This design was run with a modified .lib file in place of the original IHP SG13G2 PDK's. Gate delays, capacitances and power were changed (see the excerpt below), so these are not the results of the original IHP SG13G2. The PDK's .lef, .gds and wire RC files are unchanged.

`src/rtl/coin_vend.sv`:
```
// Coin-operated vending controller with credit accumulation, change payout and
// a three-digit seven-segment credit display (rupees . paise tens paise units).
// Optional feature: define COIN_CANCEL_EN to enable the cancel/refund path;
// without it the cancel input is accepted but has no effect.
module coin_vend #(
    parameter int unsigned PRICE_UNITS = 4,
    parameter int unsigned MAX_UNITS   = 36
) (
    input  logic       clock,
    input  logic       reset,
    input  logic [1:0] coin,
    input  logic       cancel,
    output logic       done,
    output logic       chg_out,
    output logic       coin_reject,
    output logic [6:0] seg_r,
    output logic [6:0] seg_t,
    output logic [6:0] seg_u
);

    localparam int unsigned CW = 6;            // credit width, holds up to 39 units
    localparam int unsigned SW = CW + 1;       // credit + coin without overflow
    localparam logic [6:0]  SEG_ZERO = 7'b1000000;

    typedef enum logic [1:0] {
        IDLE    = 2'd0,
        COLLECT = 2'd1,
        VEND    = 2'd2,
        CHANGE  = 2'd3
    } state_t;

    state_t        state;
    state_t        state_nxt;
    logic [CW-1:0] credit;
    logic [CW-1:0] credit_nxt;
    logic          reject_nxt;

    logic [CW-1:0] coin_val;
    logic          coin_valid;
    logic [SW-1:0] sum;
    logic          fits;
    logic          reaches_price;

    logic          done_nxt;
    logic          chg_nxt;
    logic [6:0]    seg_r_nxt;
    logic [6:0]    seg_t_nxt;
    logic [6:0]    seg_u_nxt;

`ifndef COIN_CANCEL_EN
    // Cancel is a no-op in this build; keep the port tied off for lint.
    logic unused_cancel;
    assign unused_cancel = cancel;
`endif

    // Active-low {g,f,e,d,c,b,a} encoding of one decimal digit.
    function automatic logic [6:0] seg7(input logic [3:0] d);
        case (d)
            4'd0:    return 7'b1000000;
            4'd1:    return 7'b1111001;
            4'd2:    return 7'b0100100;
            4'd3:    return 7'b0110000;
            4'd4:    return 7'b0011001;
            4'd5:    return 7'b0010010;
            4'd6:    return 7'b0000010;
            4'd7:    return 7'b1111000;
            4'd8:    return 7'b0000000;
            4'd9:    return 7'b0010000;
            default: return 7'b1111111;
        endcase
    endfunction

    // Coin value decode in 25-paise units; 11 means no coin this cycle.
    always_comb begin
        coin_valid = 1'b1;
        case (coin)
            2'b00:   coin_val = CW'(1);
            2'b01:   coin_val = CW'(2);
            2'b10:   coin_val = CW'(4);
            default: begin
                coin_val   = '0;
                coin_valid = 1'b0;
            end
        endcase
    end

    // Prospective credit if the sampled coin is accepted.
    assign sum           = SW'(credit) + SW'(coin_val);
    assign fits          = (sum <= SW'(MAX_UNITS));
    assign reaches_price = (sum >= SW'(PRICE_UNITS));

    // State, credit and registered outputs; reset clears everything at once.
    always_ff @(posedge clock or posedge reset) begin
        if (reset) begin
            state       <= IDLE;
            credit      <= '0;
            done        <= 1'b0;
            chg_out     <= 1'b0;
            coin_reject <= 1'b0;
            seg_r       <= SEG_ZERO;
            seg_t       <= SEG_ZERO;
            seg_u       <= SEG_ZERO;
        end else begin
            state       <= state_nxt;
            credit      <= credit_nxt;
            done        <= done_nxt;
            chg_out     <= chg_nxt;
            coin_reject <= reject_nxt;
            seg_r       <= seg_r_nxt;
            seg_t       <= seg_t_nxt;
            seg_u       <= seg_u_nxt;
        end
    end

    // Next state, next credit and coin rejection decision.
    always_comb begin
        state_nxt  = state;
        credit_nxt = credit;
        reject_nxt = 1'b0;

        case (state)
            IDLE, COLLECT: begin
`ifdef COIN_CANCEL_EN
                // Cancel beats any simultaneous coin; full credit is refunded.
                if (cancel && (state == COLLECT)) begin
                    state_nxt  = CHANGE;
                    reject_nxt = coin_valid;
                end else
`endif
                if (coin_valid) begin
                    if (fits) begin
                        credit_nxt = sum[CW-1:0];
                        state_nxt  = reaches_price ? VEND : COLLECT;
                    end else begin
                        reject_nxt = 1'b1;
                    end
                end
            end

            VEND: begin
                credit_nxt = credit - CW'(PRICE_UNITS);
                state_nxt  = (credit_nxt != '0) ? CHANGE : IDLE;
                reject_nxt = coin_valid;
            end

            CHANGE: begin
                // One unit paid out per cycle; leave on the edge credit hits 0.
                if (credit <= CW'(1)) begin
                    credit_nxt = '0;
                    state_nxt  = IDLE;
                end else begin
                    credit_nxt = credit - CW'(1);
                end
                reject_nxt = coin_valid;
            end

            default: begin
                state_nxt  = IDLE;
                credit_nxt = '0;
            end
        endcase
    end

    // Output decode from the next state/credit so registers track the state.
    always_comb begin
        done_nxt  = (state_nxt == VEND);
        chg_nxt   = (state_nxt == CHANGE);
        seg_r_nxt = seg7(credit_nxt[CW-1:2]);
        seg_t_nxt = SEG_ZERO;
        seg_u_nxt = SEG_ZERO;
        case (credit_nxt[1:0])
            2'd1: begin
                seg_t_nxt = seg7(4'd2);
                seg_u_nxt = seg7(4'd5);
            end
            2'd2: begin
                seg_t_nxt = seg7(4'd5);
                seg_u_nxt = seg7(4'd0);
            end
            2'd3: begin
                seg_t_nxt = seg7(4'd7);
                seg_u_nxt = seg7(4'd5);
            end
            default: begin
                seg_t_nxt = SEG_ZERO;
                seg_u_nxt = SEG_ZERO;
            end
        endcase
    end

endmodule

```
`config.mk`:
```
export PLATFORM = ihp-sg13g2
export DESIGN_NAME = coin_vend
export DESIGN_NICKNAME = d
export VERILOG_FILES = /design/src/rtl/coin_vend.sv
export SDC_FILE = /design/constraint.sdc
export NUM_CORES = 1
export LEC_CHECK = 0
export ABC_AREA = 0
export BUFFER_PORTS_ARGS = -buffer_cell sg13g2_buf_2
export CAP_MARGIN = 20
export CORE_ASPECT_RATIO = 1.2
export CORE_MARGIN = 18
export CORE_UTILIZATION = 55
export DETAILED_ROUTE_END_ITERATION = 10
export LIB_FILES = /design/modified/sg13g2_stdcell_typ_1p20V_25C.lib
export PLACE_DENSITY = 0.8
export SLEW_MARGIN = 0
export SYNTH_ARGS = -nofsm -noshare
export SYNTH_HDL_FRONTEND = slang
export SYNTH_SLANG_ARGS = --single-unit
export TNS_END_PERCENT = 20
```
`constraint.sdc`:
```
create_clock -name clock -period 2.06 [get_ports clock]
set_input_delay 0.103 -clock clock [delete_from_list [all_inputs] [get_ports clock]]
set_output_delay 0.103 -clock clock [all_outputs]
set_load 0.05 [all_outputs]
```
`ihp-sg13g2_excerpts/config.mk`:
```
# Excerpt of ihp-sg13g2/config.mk
# The design's config.mk overrides what is set with ?=.
export DONT_USE_CELLS += \
sg13g2_lgcp_1 \
sg13g2_sighold \
sg13g2_slgcp_1 \
sg13g2_dfrbp_2
export IO_PLACER_V ?= Metal2
export IO_PLACER_H ?= Metal3
export MIN_ROUTING_LAYER    ?= Metal2
export MAX_ROUTING_LAYER    ?= Metal5
```
`ihp-sg13g2_excerpts/tech.lef`:
```
# Excerpt of ihp-sg13g2/lef/sg13g2_tech.lef
LAYER Metal2
  TYPE ROUTING ;
  DIRECTION VERTICAL ;
  PITCH 0.48 ;
  WIDTH 0.20 ;
END Metal2
LAYER Metal3
  TYPE ROUTING ;
  DIRECTION HORIZONTAL ;
  PITCH 0.42 ;
  WIDTH 0.20 ;
END Metal3
LAYER Metal4
  TYPE ROUTING ;
  DIRECTION VERTICAL ;
  PITCH 0.48 ;
  WIDTH 0.20 ;
END Metal4
LAYER Metal5
  TYPE ROUTING ;
  DIRECTION HORIZONTAL ;
  PITCH 0.42 ;
  WIDTH 0.20 ;
END Metal5
# Excerpt of ihp-sg13g2/lef/sg13g2_stdcell.lef
SITE CoreSite
  CLASS CORE ;
  SIZE 0.48 BY 3.78 ;
END CoreSite
```
`ihp-sg13g2_excerpts/setRC.tcl`:
```
# Excerpt of ihp-sg13g2/setRC.tcl
# kohm/um and pF/um, for estimates until the routed wires are extracted.
set_layer_rc -layer Metal2 -resistance 2.53519E-03 -capacitance 1.69121E-04
set_layer_rc -layer Metal3 -resistance 1.54329E-03 -capacitance 1.82832E-04
set_layer_rc -layer Metal4 -resistance 6.31424E-04 -capacitance 1.66454E-04
set_layer_rc -layer Metal5 -resistance 6.84051E-04 -capacitance 8.57431E-05
set_wire_rc -signal -resistance 2.07259E-03 -capacitance 1.73072E-04
set_wire_rc -clock -resistance 2.48603E-03 -capacitance 1.44812E-04
```
`ihp-sg13g2_excerpts/modified/cells.lib`:
```
/* Modified .lib (not the original IHP SG13G2 values) */
/* An excerpt, not the whole library; the values are the modified ones that the flow read. Cells:
   for some kinds of gate, the type with the most total area after synthesis of run 1. Some cells of
   the worst setup path after layout of run 1 are included. Delay tables are given for some arcs of
   that path, cut to the rows and columns near its slews and loads. Where several tables fit an
   arc's edges, the slowest sets its delay; tables that set no delay on this path are left out. The
   other tables are samples, cut to their first index points. Everything else is left out. */
/* /design/modified/sg13g2_stdcell_typ_1p20V_25C.lib (modified) */
library (sg13g2_stdcell_typ_1p20V_25C) {
  delay_model : table_lookup;
  capacitive_load_unit (1,pf);
  leakage_power_unit : "1pW";
  time_unit : "1ns";
  voltage_unit : "1V";
  nom_voltage : 1.2;
  power_lut_template (POWER_7x7ds1) {
    variable_1 : input_transition_time;
    variable_2 : total_output_net_capacitance;
  }
  lu_table_template (TIMING_DELAY_7x7ds1) {
    variable_1 : input_net_transition;
    variable_2 : total_output_net_capacitance;
  }
  power_lut_template (passive_POWER_7x1ds1) {
    variable_1 : input_transition_time;
  }
  cell (sg13g2_a221oi_1) {
    area : 14.5152;
    cell_leakage_power : 179.956;
    pin (Y) {
      direction : "output";
      function : "!((A1*A2)+(B1*B2)+C1)";
      timing () {
        related_pin : "C1";
        timing_sense : negative_unate;
        timing_type : combinational;
        when : "(!A1 * !A2 * B1 * !B2)";
        cell_fall (TIMING_DELAY_7x7ds1) {
          index_1 ("0.0966, 0.174, 0.3294, 0.6408");
          index_2 ("0.001, 0.0234");
          values ( \
            "0.0668274, 0.163912", \
            "0.0848448, 0.210602", \
            "0.108442, 0.280901", \
            "0.139256, 0.383472" \
          );
        }
      }
    }
    pin (A1) {
      direction : "input";
      capacitance : 0.00284789;
    }
    pin (A2) {
      direction : "input";
      capacitance : 0.00288237;
    }
    pin (B1) {
      direction : "input";
      capacitance : 0.00280755;
    }
    pin (B2) {
      direction : "input";
      capacitance : 0.00289977;
    }
    pin (C1) {
      direction : "input";
      capacitance : 0.00274166;
    }
  }
  cell (sg13g2_and2_1) {
    area : 9.072;
    cell_leakage_power : 74.3094;
    pin (X) {
      direction : "output";
      function : "(A*B)";
      timing () {
        related_pin : "A";
        timing_sense : positive_unate;
        timing_type : combinational;
        cell_rise (TIMING_DELAY_7x7ds1) {
          index_1 ("0.0186, 0.0966, 0.174");
          index_2 ("0.001, 0.0234");
          values ( \
            "0.0609937, 0.124275", \
            "0.0906082, 0.154785", \
            "0.110042, 0.174979" \
          );
        }
      }
    }
    pin (A) {
      direction : "input";
      capacitance : 0.00259341;
    }
    pin (B) {
      direction : "input";
      capacitance : 0.00258684;
    }
  }
  cell (sg13g2_buf_1) {
    area : 7.2576;
    cell_leakage_power : 86.0473;
    pin (X) {
      direction : "output";
      function : "A";
      timing () {
        related_pin : "A";
        timing_sense : positive_unate;
        timing_type : combinational;
        cell_rise (TIMING_DELAY_7x7ds1) {
          index_1 ("0.0186, 0.0966");
          index_2 ("0.001, 0.0234");
          values ( \
            "0.0392637, 0.0910989", \
            "0.0655497, 0.11789" \
          );
        }
      }
      internal_power () {
        related_pin : "A";
        rise_power (POWER_7x7ds1) {
          index_1 ("0.0186, 0.0966, 0.174");
          index_2 ("0.001, 0.0234, 0.039");
          values ( \
            "0.00571442, 0.00612442, 0.00611389", \
            "0.00544305, 0.00577911, 0.00585591", \
            "0.00548104, 0.00572757, 0.00573619" \
          );
        }
      }
    }
    pin (A) {
      direction : "input";
      capacitance : 0.00187861;
    }
  }
  cell (sg13g2_dfrbpq_1) {
    area : 48.9888;
    cell_leakage_power : 576.883;
    pin (Q) {
      direction : "output";
      function : "IQ";
      timing () {
        related_pin : "CLK";
        timing_sense : non_unate;
        timing_type : rising_edge;
        cell_fall (TIMING_DELAY_7x7ds1) {
          index_1 ("0.0186, 0.0966, 0.174");
          index_2 ("0.0234, 0.039");
          values ( \
            "0.26558, 0.309538", \
            "0.313503, 0.357636", \
            "0.345576, 0.38966" \
          );
        }
      }
    }
    pin (CLK) {
      direction : "input";
      capacitance : 0.00216035;
      internal_power () {
        rise_power (passive_POWER_7x1ds1) {
          index_1 ("0.0186, 0.0966, 0.174");
          values ( \
            "0.0079537, 0.00767556, 0.00769457" \
          );
        }
      }
    }
    pin (D) {
      direction : "input";
      capacitance : 0.0011073;
    }
    pin (RESET_B) {
      direction : "input";
      capacitance : 0.00396759;
    }
    ff (IQ,IQN) {
      clear : "RESET_B'";
      clocked_on : "CLK";
      next_state : "D";
    }
  }
  cell (sg13g2_inv_1) {
    area : 5.4432;
    cell_leakage_power : 41.5821;
    pin (Y) {
      direction : "output";
      function : "!(A)";
      timing () {
        related_pin : "A";
        timing_sense : negative_unate;
        timing_type : combinational;
        cell_rise (TIMING_DELAY_7x7ds1) {
          index_1 ("0.0186, 0.0966");
          index_2 ("0.001, 0.0234, 0.039");
          values ( \
            "0.0207703, 0.0857459, 0.129418", \
            "0.0402317, 0.128653, 0.174065" \
          );
        }
      }
    }
    pin (A) {
      direction : "input";
      capacitance : 0.00263805;
    }
  }
  cell (sg13g2_mux2_1) {
    area : 18.144;
    cell_leakage_power : 236.485;
    pin (X) {
      direction : "output";
      function : "(!S*A0)+(S*A1)";
      timing () {
        related_pin : "A0";
        timing_sense : positive_unate;
        timing_type : combinational;
        cell_rise (TIMING_DELAY_7x7ds1) {
          index_1 ("0.0186, 0.0966");
          index_2 ("0.001, 0.0234");
          values ( \
            "0.0777625, 0.147273", \
            "0.112718, 0.182556" \
          );
        }
      }
    }
    pin (A0) {
      direction : "input";
      capacitance : 0.0020298;
    }
    pin (A1) {
      direction : "input";
      capacitance : 0.00210577;
    }
    pin (S) {
      direction : "input";
      capacitance : 0.00368673;
    }
  }
  cell (sg13g2_nand2_1) {
    area : 7.2576;
    cell_leakage_power : 46.31;
    pin (Y) {
      direction : "output";
      function : "!(A*B)";
      timing () {
        related_pin : "A";
        timing_sense : negative_unate;
        timing_type : combinational;
        cell_rise (TIMING_DELAY_7x7ds1) {
          index_1 ("0.0186, 0.0966");
          index_2 ("0.001, 0.0234");
          values ( \
            "0.0256713, 0.0981521", \
            "0.0493873, 0.14635" \
          );
        }
      }
    }
    pin (A) {
      direction : "input";
      capacitance : 0.00196243;
    }
    pin (B) {
      direction : "input";
      capacitance : 0.00202512;
    }
  }
  cell (sg13g2_nor2_1) {
    area : 7.2576;
    cell_leakage_power : 60.5342;
    pin (Y) {
      direction : "output";
      function : "!(A+B)";
    }
    pin (A) {
      direction : "input";
      capacitance : 0.00270621;
    }
    pin (B) {
      direction : "input";
      capacitance : 0.00259796;
    }
  }
  cell (sg13g2_nor4_2) {
    area : 21.7728;
    pin (Y) {
      direction : "output";
      function : "!(A+B+C+D)";
      timing () {
        related_pin : "C";
        timing_sense : negative_unate;
        timing_type : combinational;
        cell_rise (TIMING_DELAY_7x7ds1) {
          index_1 ("0.0966, 0.174");
          index_2 ("0.001, 0.0468");
          values ( \
            "0.157776, 0.537902", \
            "0.17958, 0.571176" \
          );
        }
      }
    }
    pin (A) {
      direction : "input";
      capacitance : 0.0051254;
    }
    pin (B) {
      direction : "input";
      capacitance : 0.00508827;
    }
    pin (C) {
      direction : "input";
      capacitance : 0.00504813;
    }
    pin (D) {
      direction : "input";
      capacitance : 0.00492523;
    }
  }
  cell (sg13g2_o21ai_1) {
    area : 9.072;
    cell_leakage_power : 89.9144;
    pin (Y) {
      direction : "output";
      function : "!((A1+A2)*B1)";
      timing () {
        related_pin : "A1";
        timing_sense : negative_unate;
        timing_type : combinational;
        cell_rise (TIMING_DELAY_7x7ds1) {
          index_1 ("0.0186, 0.0966, 0.174");
          index_2 ("0.001, 0.0234, 0.039");
          values ( \
            "0.0507995, 0.169957, 0.251548", \
            "0.0724647, 0.194584, 0.276391", \
            "0.0865518, 0.215661, 0.297767" \
          );
        }
      }
      internal_power () {
        related_pin : "B1";
        rise_power (POWER_7x7ds1) {
          index_1 ("0.0186, 0.0966, 0.174");
          index_2 ("0.001, 0.0234");
          values ( \
            "0.00113925, 0.00148473", \
            "0.00103608, 0.00132595", \
            "0.00113583, 0.00122864" \
          );
        }
      }
    }
    pin (A1) {
      direction : "input";
      capacitance : 0.00266352;
    }
    pin (A2) {
      direction : "input";
      capacitance : 0.00263907;
    }
    pin (B1) {
      direction : "input";
      capacitance : 0.00253561;
    }
  }
  cell (sg13g2_or2_1) {
    area : 9.072;
    cell_leakage_power : 119.491;
    pin (X) {
      direction : "output";
      function : "(A+B)";
      timing () {
        related_pin : "A";
        timing_sense : positive_unate;
        timing_type : combinational;
        cell_fall (TIMING_DELAY_7x7ds1) {
          index_1 ("0.0966, 0.174");
          index_2 ("0.0234, 0.039");
          values ( \
            "0.213816, 0.254925", \
            "0.239113, 0.280537" \
          );
        }
      }
    }
    pin (A) {
      direction : "input";
      capacitance : 0.00251812;
    }
    pin (B) {
      direction : "input";
      capacitance : 0.00234306;
    }
  }
  cell (sg13g2_tielo) {
    area : 7.2576;
    cell_leakage_power : 46.2784;
    pin (L_LO) {
      direction : "output";
      function : "0";
    }
  }
  cell (sg13g2_xnor2_1) {
    area : 14.5152;
    cell_leakage_power : 148.023;
    pin (Y) {
      direction : "output";
      function : "!(A^B)";
      timing () {
        related_pin : "B";
        timing_sense : positive_unate;
        timing_type : combinational;
        when : "A";
        cell_rise (TIMING_DELAY_7x7ds1) {
          index_1 ("0.174, 0.3294, 0.6408, 1.263");
          index_2 ("0.001, 0.0234");
          values ( \
            "0.13628, 0.213812", \
            "0.170053, 0.250382", \
            "0.217086, 0.304919", \
            "0.278654, 0.380336" \
          );
        }
      }
    }
    pin (A) {
      direction : "input";
      capacitance : 0.00550935;
    }
    pin (B) {
      direction : "input";
      capacitance : 0.00498654;
    }
  }
}
```
# results with the modified .lib
---- Cells and area after synthesis of run 1, for the excerpt's cell types ----
instances and area
  cell                           number  total area (um^2)
  dfrbpq_1                       23      1126.7
  o21ai_1                        20      181.4
  buf_1                          15      108.9
  nor2_1                         15      108.9
  a221oi_1                       6       87.1
  inv_1                          14      76.2
  and2_1                         8       72.6
  or2_1                          6       54.4
  nand2_1                        7       50.8
  nor4_2                         2       43.5
  xnor2_1                        3       43.5
  mux2_1                         2       36.3
  tielo                          1       7.3
  types not in the excerpt (20)  56      654.9
  all cells                      178     2652.5

---- Worst setup path after layout of run 1, arc by arc ----
Extracted parasitics: loads include the wires, and delays are computed at the effective capacitance, not at the whole load.
launch
  path kind ............................... register -> register
  launch clock arrival .................... 0.1360 ns
arc by arc
  cell      arc     edge in and out  wire delay to the input (ns)  slew at the input (ns)  fanout  output load (pF)  arc delay (ns)
  dfrbpq_1  CLK->Q  rise->fall       0.0000                        0.0282                  6       0.0242            0.2735
  or2_1     A->X    fall->fall       0.0003                        0.1019                  6       0.0338            0.2427
  nor4_2    C->Y    fall->rise       0.0003                        0.1321                  2       0.0080            0.2265
  a221oi_1  C1->Y   rise->fall       0.0001                        0.1940                  4       0.0160            0.1759
  a221oi_1  A1->Y   fall->rise       0.0002                        0.1781                  5       0.0213            0.4553
  xnor2_1   B->Y    rise->rise       0.0003                        0.4259                  1       0.0041            0.1960
at the end point
  arrival ................................. 1.7070 ns
  required time ........................... 2.0054 ns
  path slack .............................. 0.2984 ns

# results with the modified .lib
==> impl_metrics.toml, run 1 <==
[logic_synthesis]
ys_warn_count = 1
syn_area_um2 = 2650
ys_seq_elements = 23
yosys.cell_types.count = 33
avgSynthCellArea_um2 = 14.9
netlist_instances = 178
seq_area_frac_synth = 0.425

[worst_setup_path]
cp_max_fo = 6
cp-start-kind = "register"
critPathBufInv = 0
endpoint_kind = "register"
critPathSlowestCell = "a221oi_1"
worst_ep_required_time_ns = 2.01
max_stage_delay_ns = 0.46
cp_cell_sequence = "or2_1, nor4_2, a221oi_1, a221oi_1, xnor2_1"
critical-path-top-delay-family = "compound AO/OA/AOI/OAI gates"
crit_arrival_ns = 1.71
crit_top_cell = "a221oi_1"
critPathKind = "register to register"

[clocking]
clock_path_buffers = 2
cts_root_buf = "buf_4"
postCtsSetupBuffers = 0
htree_levels = 2
cts_made_buffers = 5
clk_pin_slew_worst_paths_ns = 0.03
cts_tree = "built"
ctsResizeCount = 0
clkLatencyLatePin_ns = 0.14
ctsHoldBuffers = 0
cts.sinks = 23

[sta]
skew_ns = 0.00317
slew_viol_final = 0
drv_fanout = 0
tns_ns = 0
timing.final.crit_share = 0.855
final.min_clock_period_ns = 1.76
max_slew_margin = 0.830
setup_viol = 0
hold_violations = 0
worst_pin_slew_ns = 0.426
rsz0062_at_grt = "false"
fmax_mhz = 568

[grt]
grt_max_degree = 9
first_global_vias = 1240
gr-usage-metal3 = 0.0844
grt_first_pass_wirelength_um = 7240
use_metal4 = 0
metal2_usage = 0.154
grt_use_total = 0.0577
grt-ovfl-total = 0
antenna_found_initial = 0
top_usage_layer = "Metal2"

[floorplan]
ios = 29
start_util = 0.587
taps = 0
rows = 19
die_w_um = 99.4
die_y_um = 112
fp.coreArea_um2 = 4520
dieArea_um2 = 11100

[place]
io_buffers = 22
place.gp.congestion = 0.490
placed_area_um2 = 2750
dp_hpwl_um = 3470

[layout]
postLayoutCoreUtil = 0.627
drive_gt1_frac = 0.186
nets = 210
mostFrequentLayoutCells = "buf_2 (24), dfrbpq_1 (23), o21ai_1 (20), nor2_1 (15), buf_1 (15)"
final_common_cell = "buf_2"
n_fill_cell = 239
stdcell_area_um2 = 2830
final-seq-area_um2 = 1130
area_growth_pct = 6.77
multi_input_area_um2 = 1170
num_antenna_cells = 0

[routing]
via_per_inst = 6.19
drc = 0
drtAntennaViolNets = 0
wl_um = 4310
first_iter_violations = 82
vias = 1263
first_pass_iters = 4
avgRoutedWirePerCell_um = 21.1

[power]
ir_worst_vdd_v = 0.00340
p_leak_nw = 98.5
power.density_nw_per_um2 = 744
power.total_mw = 2.11

[hold_path]
holdCritPathClass = "primary input to register"

[status]
outcome = "finished, final reports clean"

[run]
maxCapViolCount = 0
==> layer usage <==
metal / up-vias / part of all wire / wire [um]
Metal5: - / 0 / 0
Metal4: 0 / 0.042 / 182
Metal3: 36 / 0.44 / 1880
Metal2: 563 / 0.52 / 2250
Metal1: 664 / - / -
==> cell usage after synthesis <==
| master | instances | share of area |
|---|---|---|
| nor3_1 | 5 | 0.017 |
| nand2b_1 | 3 | 0.010 |
| inv_1 | 14 | 0.029 |
| buf_8 | 2 | 0.018 |
| tielo | 1 | 0.0027 |
| nand2_1 | 7 | 0.019 |
| or2_1 | 6 | 0.021 |
| inv_2 | 3 | 0.0082 |
| o21ai_1 | 20 | 0.068 |
| or4_1 | 1 | 0.0055 |
| a21o_1 | 4 | 0.019 |
| a21oi_1 | 4 | 0.014 |
| nor2_1 | 15 | 0.041 |
| nor2b_1 | 5 | 0.017 |
| buf_2 | 2 | 0.0068 |
| a21oi_2 | 2 | 0.011 |
| nand4_1 | 4 | 0.016 |
| xor2_1 | 1 | 0.0055 |
| dfrbpq_1 | 23 | 0.42 |
| buf_1 | 15 | 0.041 |
| xnor2_1 | 3 | 0.016 |
| mux2_1 | 2 | 0.014 |
| a221oi_1 | 6 | 0.033 |
| nand3_1 | 5 | 0.017 |
| or3_1 | 3 | 0.014 |
| nor2b_2 | 2 | 0.0096 |
| buf_4 | 2 | 0.011 |
| nor4_1 | 3 | 0.012 |
| nor4_2 | 2 | 0.016 |
| and3_1 | 1 | 0.0048 |
| buf_16 | 1 | 0.017 |
| and2_1 | 8 | 0.027 |
| a22oi_1 | 3 | 0.012 |
==> stage by stage <==
stage               std cells  hold slack (ns)  setup slack (ns)
floorplan                 182            0.364             0.573
global placement          198            0.398             0.365
detailed placement        198            0.397             0.313
CTS                       204            0.284             0.305
global route              204            0.322             0.131
finish                    204            0.300             0.298
==> flip-flops by register name, indices dropped and copies added (netlist names) <==
name	flops
credit	4
seg_u	2
coin_reject	1
chg_out	1
seg_t	5
state	2
done	1
seg_r	7
==> cell type report <==
type,instances,area share
multi-input combinational,115,0.414
sequential,23,0.398
timing repair buffer,38,0.112
inverter,17,0.0346
clock buffer,6,0.0288
tie,5,0.0128
==> power by group <==
part | internal [mW] | switching [mW]
combinational | 0.406 | 0.802
sequential | 0.662 | 0.0648
clock | 0.0983 | 0.0743
==> final timing paths <==
| check | from | endpoint | slack [ns] | cells after the start |
|---|---|---|---|---|
| worst max-delay path | seg_u[4] | seg_t[6] | 0.30 | 5 |
| worst min-delay path | coin[1] | coin_reject | 0.30 | 3 |
| worst max register to register | seg_u[4] | seg_t[6] | 0.30 | 5 |
| worst min register to register | credit[5] | chg_out | 0.54 | 3 |
| max in group asynchronous | reset | seg_r[5] | 1.46 | 4 |
| min in group asynchronous | reset | seg_t[2] | 0.31 | 2 |
==> cells by family after synthesis <==
group,count (synthesis),synth area share
and+or+nand+nor,70,0.249
AOI/OAI and AO/OA,39,0.157
buffers and inverters,39,0.131
DFF,23,0.425
xor gates and xnor gates,4,0.0219
muxes,2,0.0137
other,1,0.00274
==> worst reg2reg max path, stage by stage, from the launching register on <==
cell	delay (ns)
dfrbpq_1	0.27
or2_1	0.24
nor4_2	0.23
a221oi_1	0.18
a221oi_1	0.46
xnor2_1	0.20
Power figures use the tool's default switching activity.
==> run 2: changes to the inputs <==
--- a/config.mk
+++ b/config.mk
@@ -6,14 +6,14 @@
 export NUM_CORES = 1
 export LEC_CHECK = 0
 export ABC_AREA = 0
-export BUFFER_PORTS_ARGS = -buffer_cell sg13g2_buf_2
 export CAP_MARGIN = 20
 export CORE_ASPECT_RATIO = 1.2
 export CORE_MARGIN = 18
 export CORE_UTILIZATION = 55
 export DETAILED_ROUTE_END_ITERATION = 10
+export DONT_BUFFER_PORTS = 1
 export LIB_FILES = /design/modified/sg13g2_stdcell_typ_1p20V_25C.lib
-export PLACE_DENSITY = 0.8
+export PLACE_DENSITY = 0.73
 export SLEW_MARGIN = 0
 export SYNTH_ARGS = -nofsm -noshare
 export SYNTH_HDL_FRONTEND = slang
# results with the modified .lib
==> impl_metrics.toml, run 2 (synthesized netlist as in run 1, its figures left out) <==
[status]
outcome = "finished, final reports clean"

[floorplan]
rows = 19
die_y_um = 112
fp.coreArea_um2 = 4520
start_util = 0.587
dieArea_um2 = 11100
ios = 29
die_w_um = 99.4
taps = 0

[sta]
rsz0062_at_grt = "false"
hold_violations = 0
skew_ns = 0.00357
max_slew_margin = 0.790
final.min_clock_period_ns = 1.82
slew_viol_final = 0
tns_ns = 0
fmax_mhz = 550
drv_fanout = 0
timing.final.crit_share = 0.883
setup_viol = 0
holdWs_ns = 0.141
worst_pin_slew_ns = 0.525

[routing]
drc = 0
wl_um = 4180
drtAntennaViolNets = 0
avgRoutedWirePerCell_um = 23.1
via_per_inst = 6.48
vias = 1172
first_pass_iters = 4
first_iter_violations = 116

[clocking]
cts_root_buf = "buf_4"
clock_path_buffers = 2
cts_made_buffers = 5
cts.sinks = 23
ctsResizeCount = 0
cts_tree = "built"
clk_pin_slew_worst_paths_ns = 0.03
htree_levels = 2
postCtsSetupBuffers = 0
ctsHoldBuffers = 0
clkLatencyLatePin_ns = 0.14

[place]
dp_hpwl_um = 3360
placed_area_um2 = 2540
place.gp.congestion = 0.456
dp_cells = 175
io_buffers = 0

[power]
p_sw_mw = 0.912
power.density_nw_per_um2 = 761
ir_worst_vdd_v = 0.00495
internal_power_mw = 1.09
p_sw_frac = 0.457
p_leak_nw = 109
power.share.clock = 0.086
pwr-share-seq = 0.453
power.total_mw = 2.00
combPwrFrac = 0.461

[layout]
stdcell_area_um2 = 2630
stdcell_count = 181
drive_gt1_frac = 0.0884
mostFrequentLayoutCells = "dfrbpq_1 (23), o21ai_1 (20), nor2_1 (15), inv_1 (14), buf_1 (14)"
nets = 187
area_growth_pct = -1.03
num_antenna_cells = 0
reg_top3 = "seg_r x7, seg_t x5, credit x4"
top_register = "seg_r"
final_common_cell = "dfrbpq_1"
largest_reg_flops = 7

[grt]
grt_first_pass_wirelength_um = 6990
grt-ovfl-total = 0
first_global_vias = 1118
antenna_found_initial = 0
grt_use_total = 0.0565
grt_max_degree = 13

[worst_setup_path]
endpoint_kind = "register"
rr_worst_depth = 6
cp_cell_sequence = "or2_1, a21oi_2, a221oi_1, o21ai_1, a22oi_1, nor2b_1"
crit_arrival_ns = 1.80
critPathKind = "register to register"
critical-path-top-delay-family = "compound AO/OA/AOI/OAI gates"
rr_startpoint = "seg_t[4]"
max_stage_delay_ns = 0.38
r2r-end = "seg_t[3]"
r2r_slack_ns = 0.24
cp_max_fo = 8
cp-start-kind = "register"
critPathSlowestCell = "a221oi_1"
critPathBufInv = 0
worst_ep_required_time_ns = 2.04

[run]
maxCapViolCount = 0

[hold_path]
holdCritPathClass = "primary input to asynchronous set/reset pin"
[run 2: cell count changes in the layout (fill, tap and decap cells not counted), sizes merged]
cell	before	now
buf	44	21
[run 2: final cells by class]
cell class              instances  area, um2
clock buffers                   6       81.6
fillers                       236       1890
inverters                      17       98.0
multi-input cells             115       1170
flip-flops and latches         23       1130
tie cells                       5       36.3
repair buffers                 15        111
[run 2: worst reg2reg max path, stage by stage (launching register included)]
cell	delay [ns]
dfrbpq_1	0.34
or2_1	0.23
a21oi_2	0.13
a221oi_1	0.38
o21ai_1	0.10
a22oi_1	0.26
nor2b_1	0.23
[run 2: through the flow]
stage / setup slack (ns) / util
after global placement: 0.281 / 0.563
after CTS: 0.191 / 0.581
after global routing: 0.0215 / 0.581
after detailed placement: 0.207 / 0.563
final: 0.241 / 0.581
after floorplan: 0.573 / -
[run 2: worst max path at each step]
stage | from | endpoint | slack, ns | cells after the start
after floorplan | credit[3] | seg_t[6] | 0.57 | 6
after global placement | seg_t[4] | seg_t[3] | 0.28 | 6
after detailed placement | seg_t[4] | seg_t[3] | 0.21 | 6
after CTS | seg_t[4] | seg_t[3] | 0.19 | 6
after global routing | seg_t[4] | seg_t[3] | 0.02 | 6
final | seg_t[4] | seg_t[3] | 0.24 | 6
[run 2: metal layers]
layer / routed length [um] / share of wire / track usage
Metal2: 2230 / 0.53 / 0.158
Metal3: 1760 / 0.42 / 0.0769
Metal4: 186 / 0.044 / 0
Metal5: 0 / 0 / 0
[run 2: power groups by stage]
stage | combinational (mW) | clock (mW) | sequential [mW]
floorplan | 0.848 | 0 | 0.864
CTS | 0.926 | 0.178 | 0.912
detailed placement | 0.926 | 0 | 0.912
finish | 0.921 | 0.172 | 0.905
global placement | 0.879 | 0 | 0.910
global route | 1.05 | 0.194 | 0.923
==> run 3: changes to the inputs <==
--- a/config.mk
+++ b/config.mk
@@ -14,6 +14,7 @@
 export DONT_BUFFER_PORTS = 1
 export LIB_FILES = /design/modified/sg13g2_stdcell_typ_1p20V_25C.lib
 export PLACE_DENSITY = 0.73
+export RECOVER_POWER = 100
 export SLEW_MARGIN = 0
 export SYNTH_ARGS = -nofsm -noshare
 export SYNTH_HDL_FRONTEND = slang
# results with the modified .lib
==> impl_metrics.toml, run 3 (synthesized netlist as in run 1, its figures left out) <==
[sta]
timing.final.crit_share = 0.907
hold_violations = 0
final.min_clock_period_ns = 1.87
tns_ns = 0
max_slew_margin = 0.791
holdWs_ns = 0.141
skew_ns = 0.00371
worst_pin_slew_ns = 0.525
slew_viol_final = 0
drv_fanout = 0
fmax_mhz = 535
setup_viol = 0
rsz0062_at_grt = "false"

[grt]
grt_use_total = 0.0565
antenna_found_initial = 0
grt-ovfl-total = 0
first_global_vias = 1118
grt_max_degree = 13
grt_first_pass_wirelength_um = 6990

[place]
io_buffers = 0
place.gp.congestion = 0.456
dp_hpwl_um = 3360

[layout]
reg_top3 = "seg_r x7, seg_t x5, credit x4"
nets = 187
num_antenna_cells = 0
final_common_cell = "dfrbpq_1"
drive_gt1_frac = 0.0773
top_register = "seg_r"
mostFrequentLayoutCells = "dfrbpq_1 (23), o21ai_1 (20), nor2_1 (15), buf_1 (15), inv_1 (14)"
largest_reg_flops = 7
area_growth_pct = -1.50

[worst_setup_path]
crit_arrival_ns = 1.85
endpoint_kind = "register"
cp_max_fo = 8
critPathKind = "register to register"
cp-start-kind = "register"
worst_ep_required_time_ns = 2.04

[power]
p_leak_nw = 109
ir_worst_vdd_v = 0.00495
power.density_nw_per_um2 = 764

[clocking]
clock_path_buffers = 2
cts_root_buf = "buf_4"
cts.sinks = 23
postCtsSetupBuffers = 0
clkLatencyLatePin_ns = 0.14
cts_tree = "built"
cts_made_buffers = 5
htree_levels = 2
ctsHoldBuffers = 0
clk_pin_slew_worst_paths_ns = 0.03
ctsResizeCount = 0

[run]
maxCapViolCount = 0

[floorplan]
fp.coreArea_um2 = 4520
ios = 29
rows = 19
die_w_um = 99.4
start_util = 0.587
die_y_um = 112
dieArea_um2 = 11100
taps = 0

[routing]
wl_um = 4190
drc = 0
first_pass_iters = 4
drtAntennaViolNets = 0
first_iter_violations = 97
vias = 1190
avgRoutedWirePerCell_um = 23.2
via_per_inst = 6.57

[hold_path]
holdCritPathClass = "primary input to asynchronous set/reset pin"

[status]
outcome = "finished, final reports clean"
run 3: worst max-delay path, cell delays in order, from the launching register on:
cell and delay [ns]:
dfrbpq_1 0.33, or2_1 0.23, a21oi_2 0.13, a221oi_1 0.40, o21ai_1 0.19, buf_1 0.13
or4_1 0.23, nand4_1 0.06
run 3: worst paths after layout:
kind / startpoint / endpoint / slack [ns] / depth (start not counted)
max reg2reg: seg_t[4] / seg_r[3] / 0.19 / 7
max in group asynchronous: reset / seg_r[3] / 1.57 / 3
min in group clock: coin[1] / coin_reject / 0.21 / 2
min: reset / chg_out / 0.14 / 1
max: seg_t[4] / seg_r[3] / 0.19 / 7
min reg2reg: state[1] / chg_out / 0.44 / 1
run 3: routing by layer:
layer,global-route usage,wire length [um],vias to the layer above
Metal2,0.158,2230,523
Metal1,-,-,611
Metal3,0.0769,1760,56
Metal4,0,204,0
Metal5,0,0,-
run 3: cell type report:
| class | count | area (um2) |
|---|---|---|
| tie cells | 5 | 36.3 |
| flip-flops and latches | 23 | 1130 |
| fillers | 239 | 1900 |
| multi-input cells | 115 | 1160 |
| inverters | 17 | 98.0 |
| clock buffers | 6 | 81.6 |
| repair buffers | 15 | 109 |
run 3: through the flow:
| stage | util | instances | instance area (um2) | worst slack (ns) | power [mW] |
|---|---|---|---|---|---|
| after floorplan | - | 182 | 2680 | 0.573 | 1.71 |
| after global placement | 0.563 | 175 | 2540 | 0.281 | 1.79 |
| after detailed placement | 0.563 | 175 | 2540 | 0.207 | 1.84 |
| after CTS | 0.581 | 181 | 2630 | 0.191 | 2.02 |
| after global routing | 0.579 | 181 | 2610 | 0.0166 | 2.16 |
| final | 0.579 | 181 | 2610 | 0.191 | 2.00 |
run 3: power by group:
| part | switching (mW) | internal [mW] | total (mW) |
|---|---|---|---|
| registers | 0.242 | 0.663 | 0.905 |
| clock network | 0.0740 | 0.0983 | 0.172 |
| logic | 0.599 | 0.319 | 0.918 |
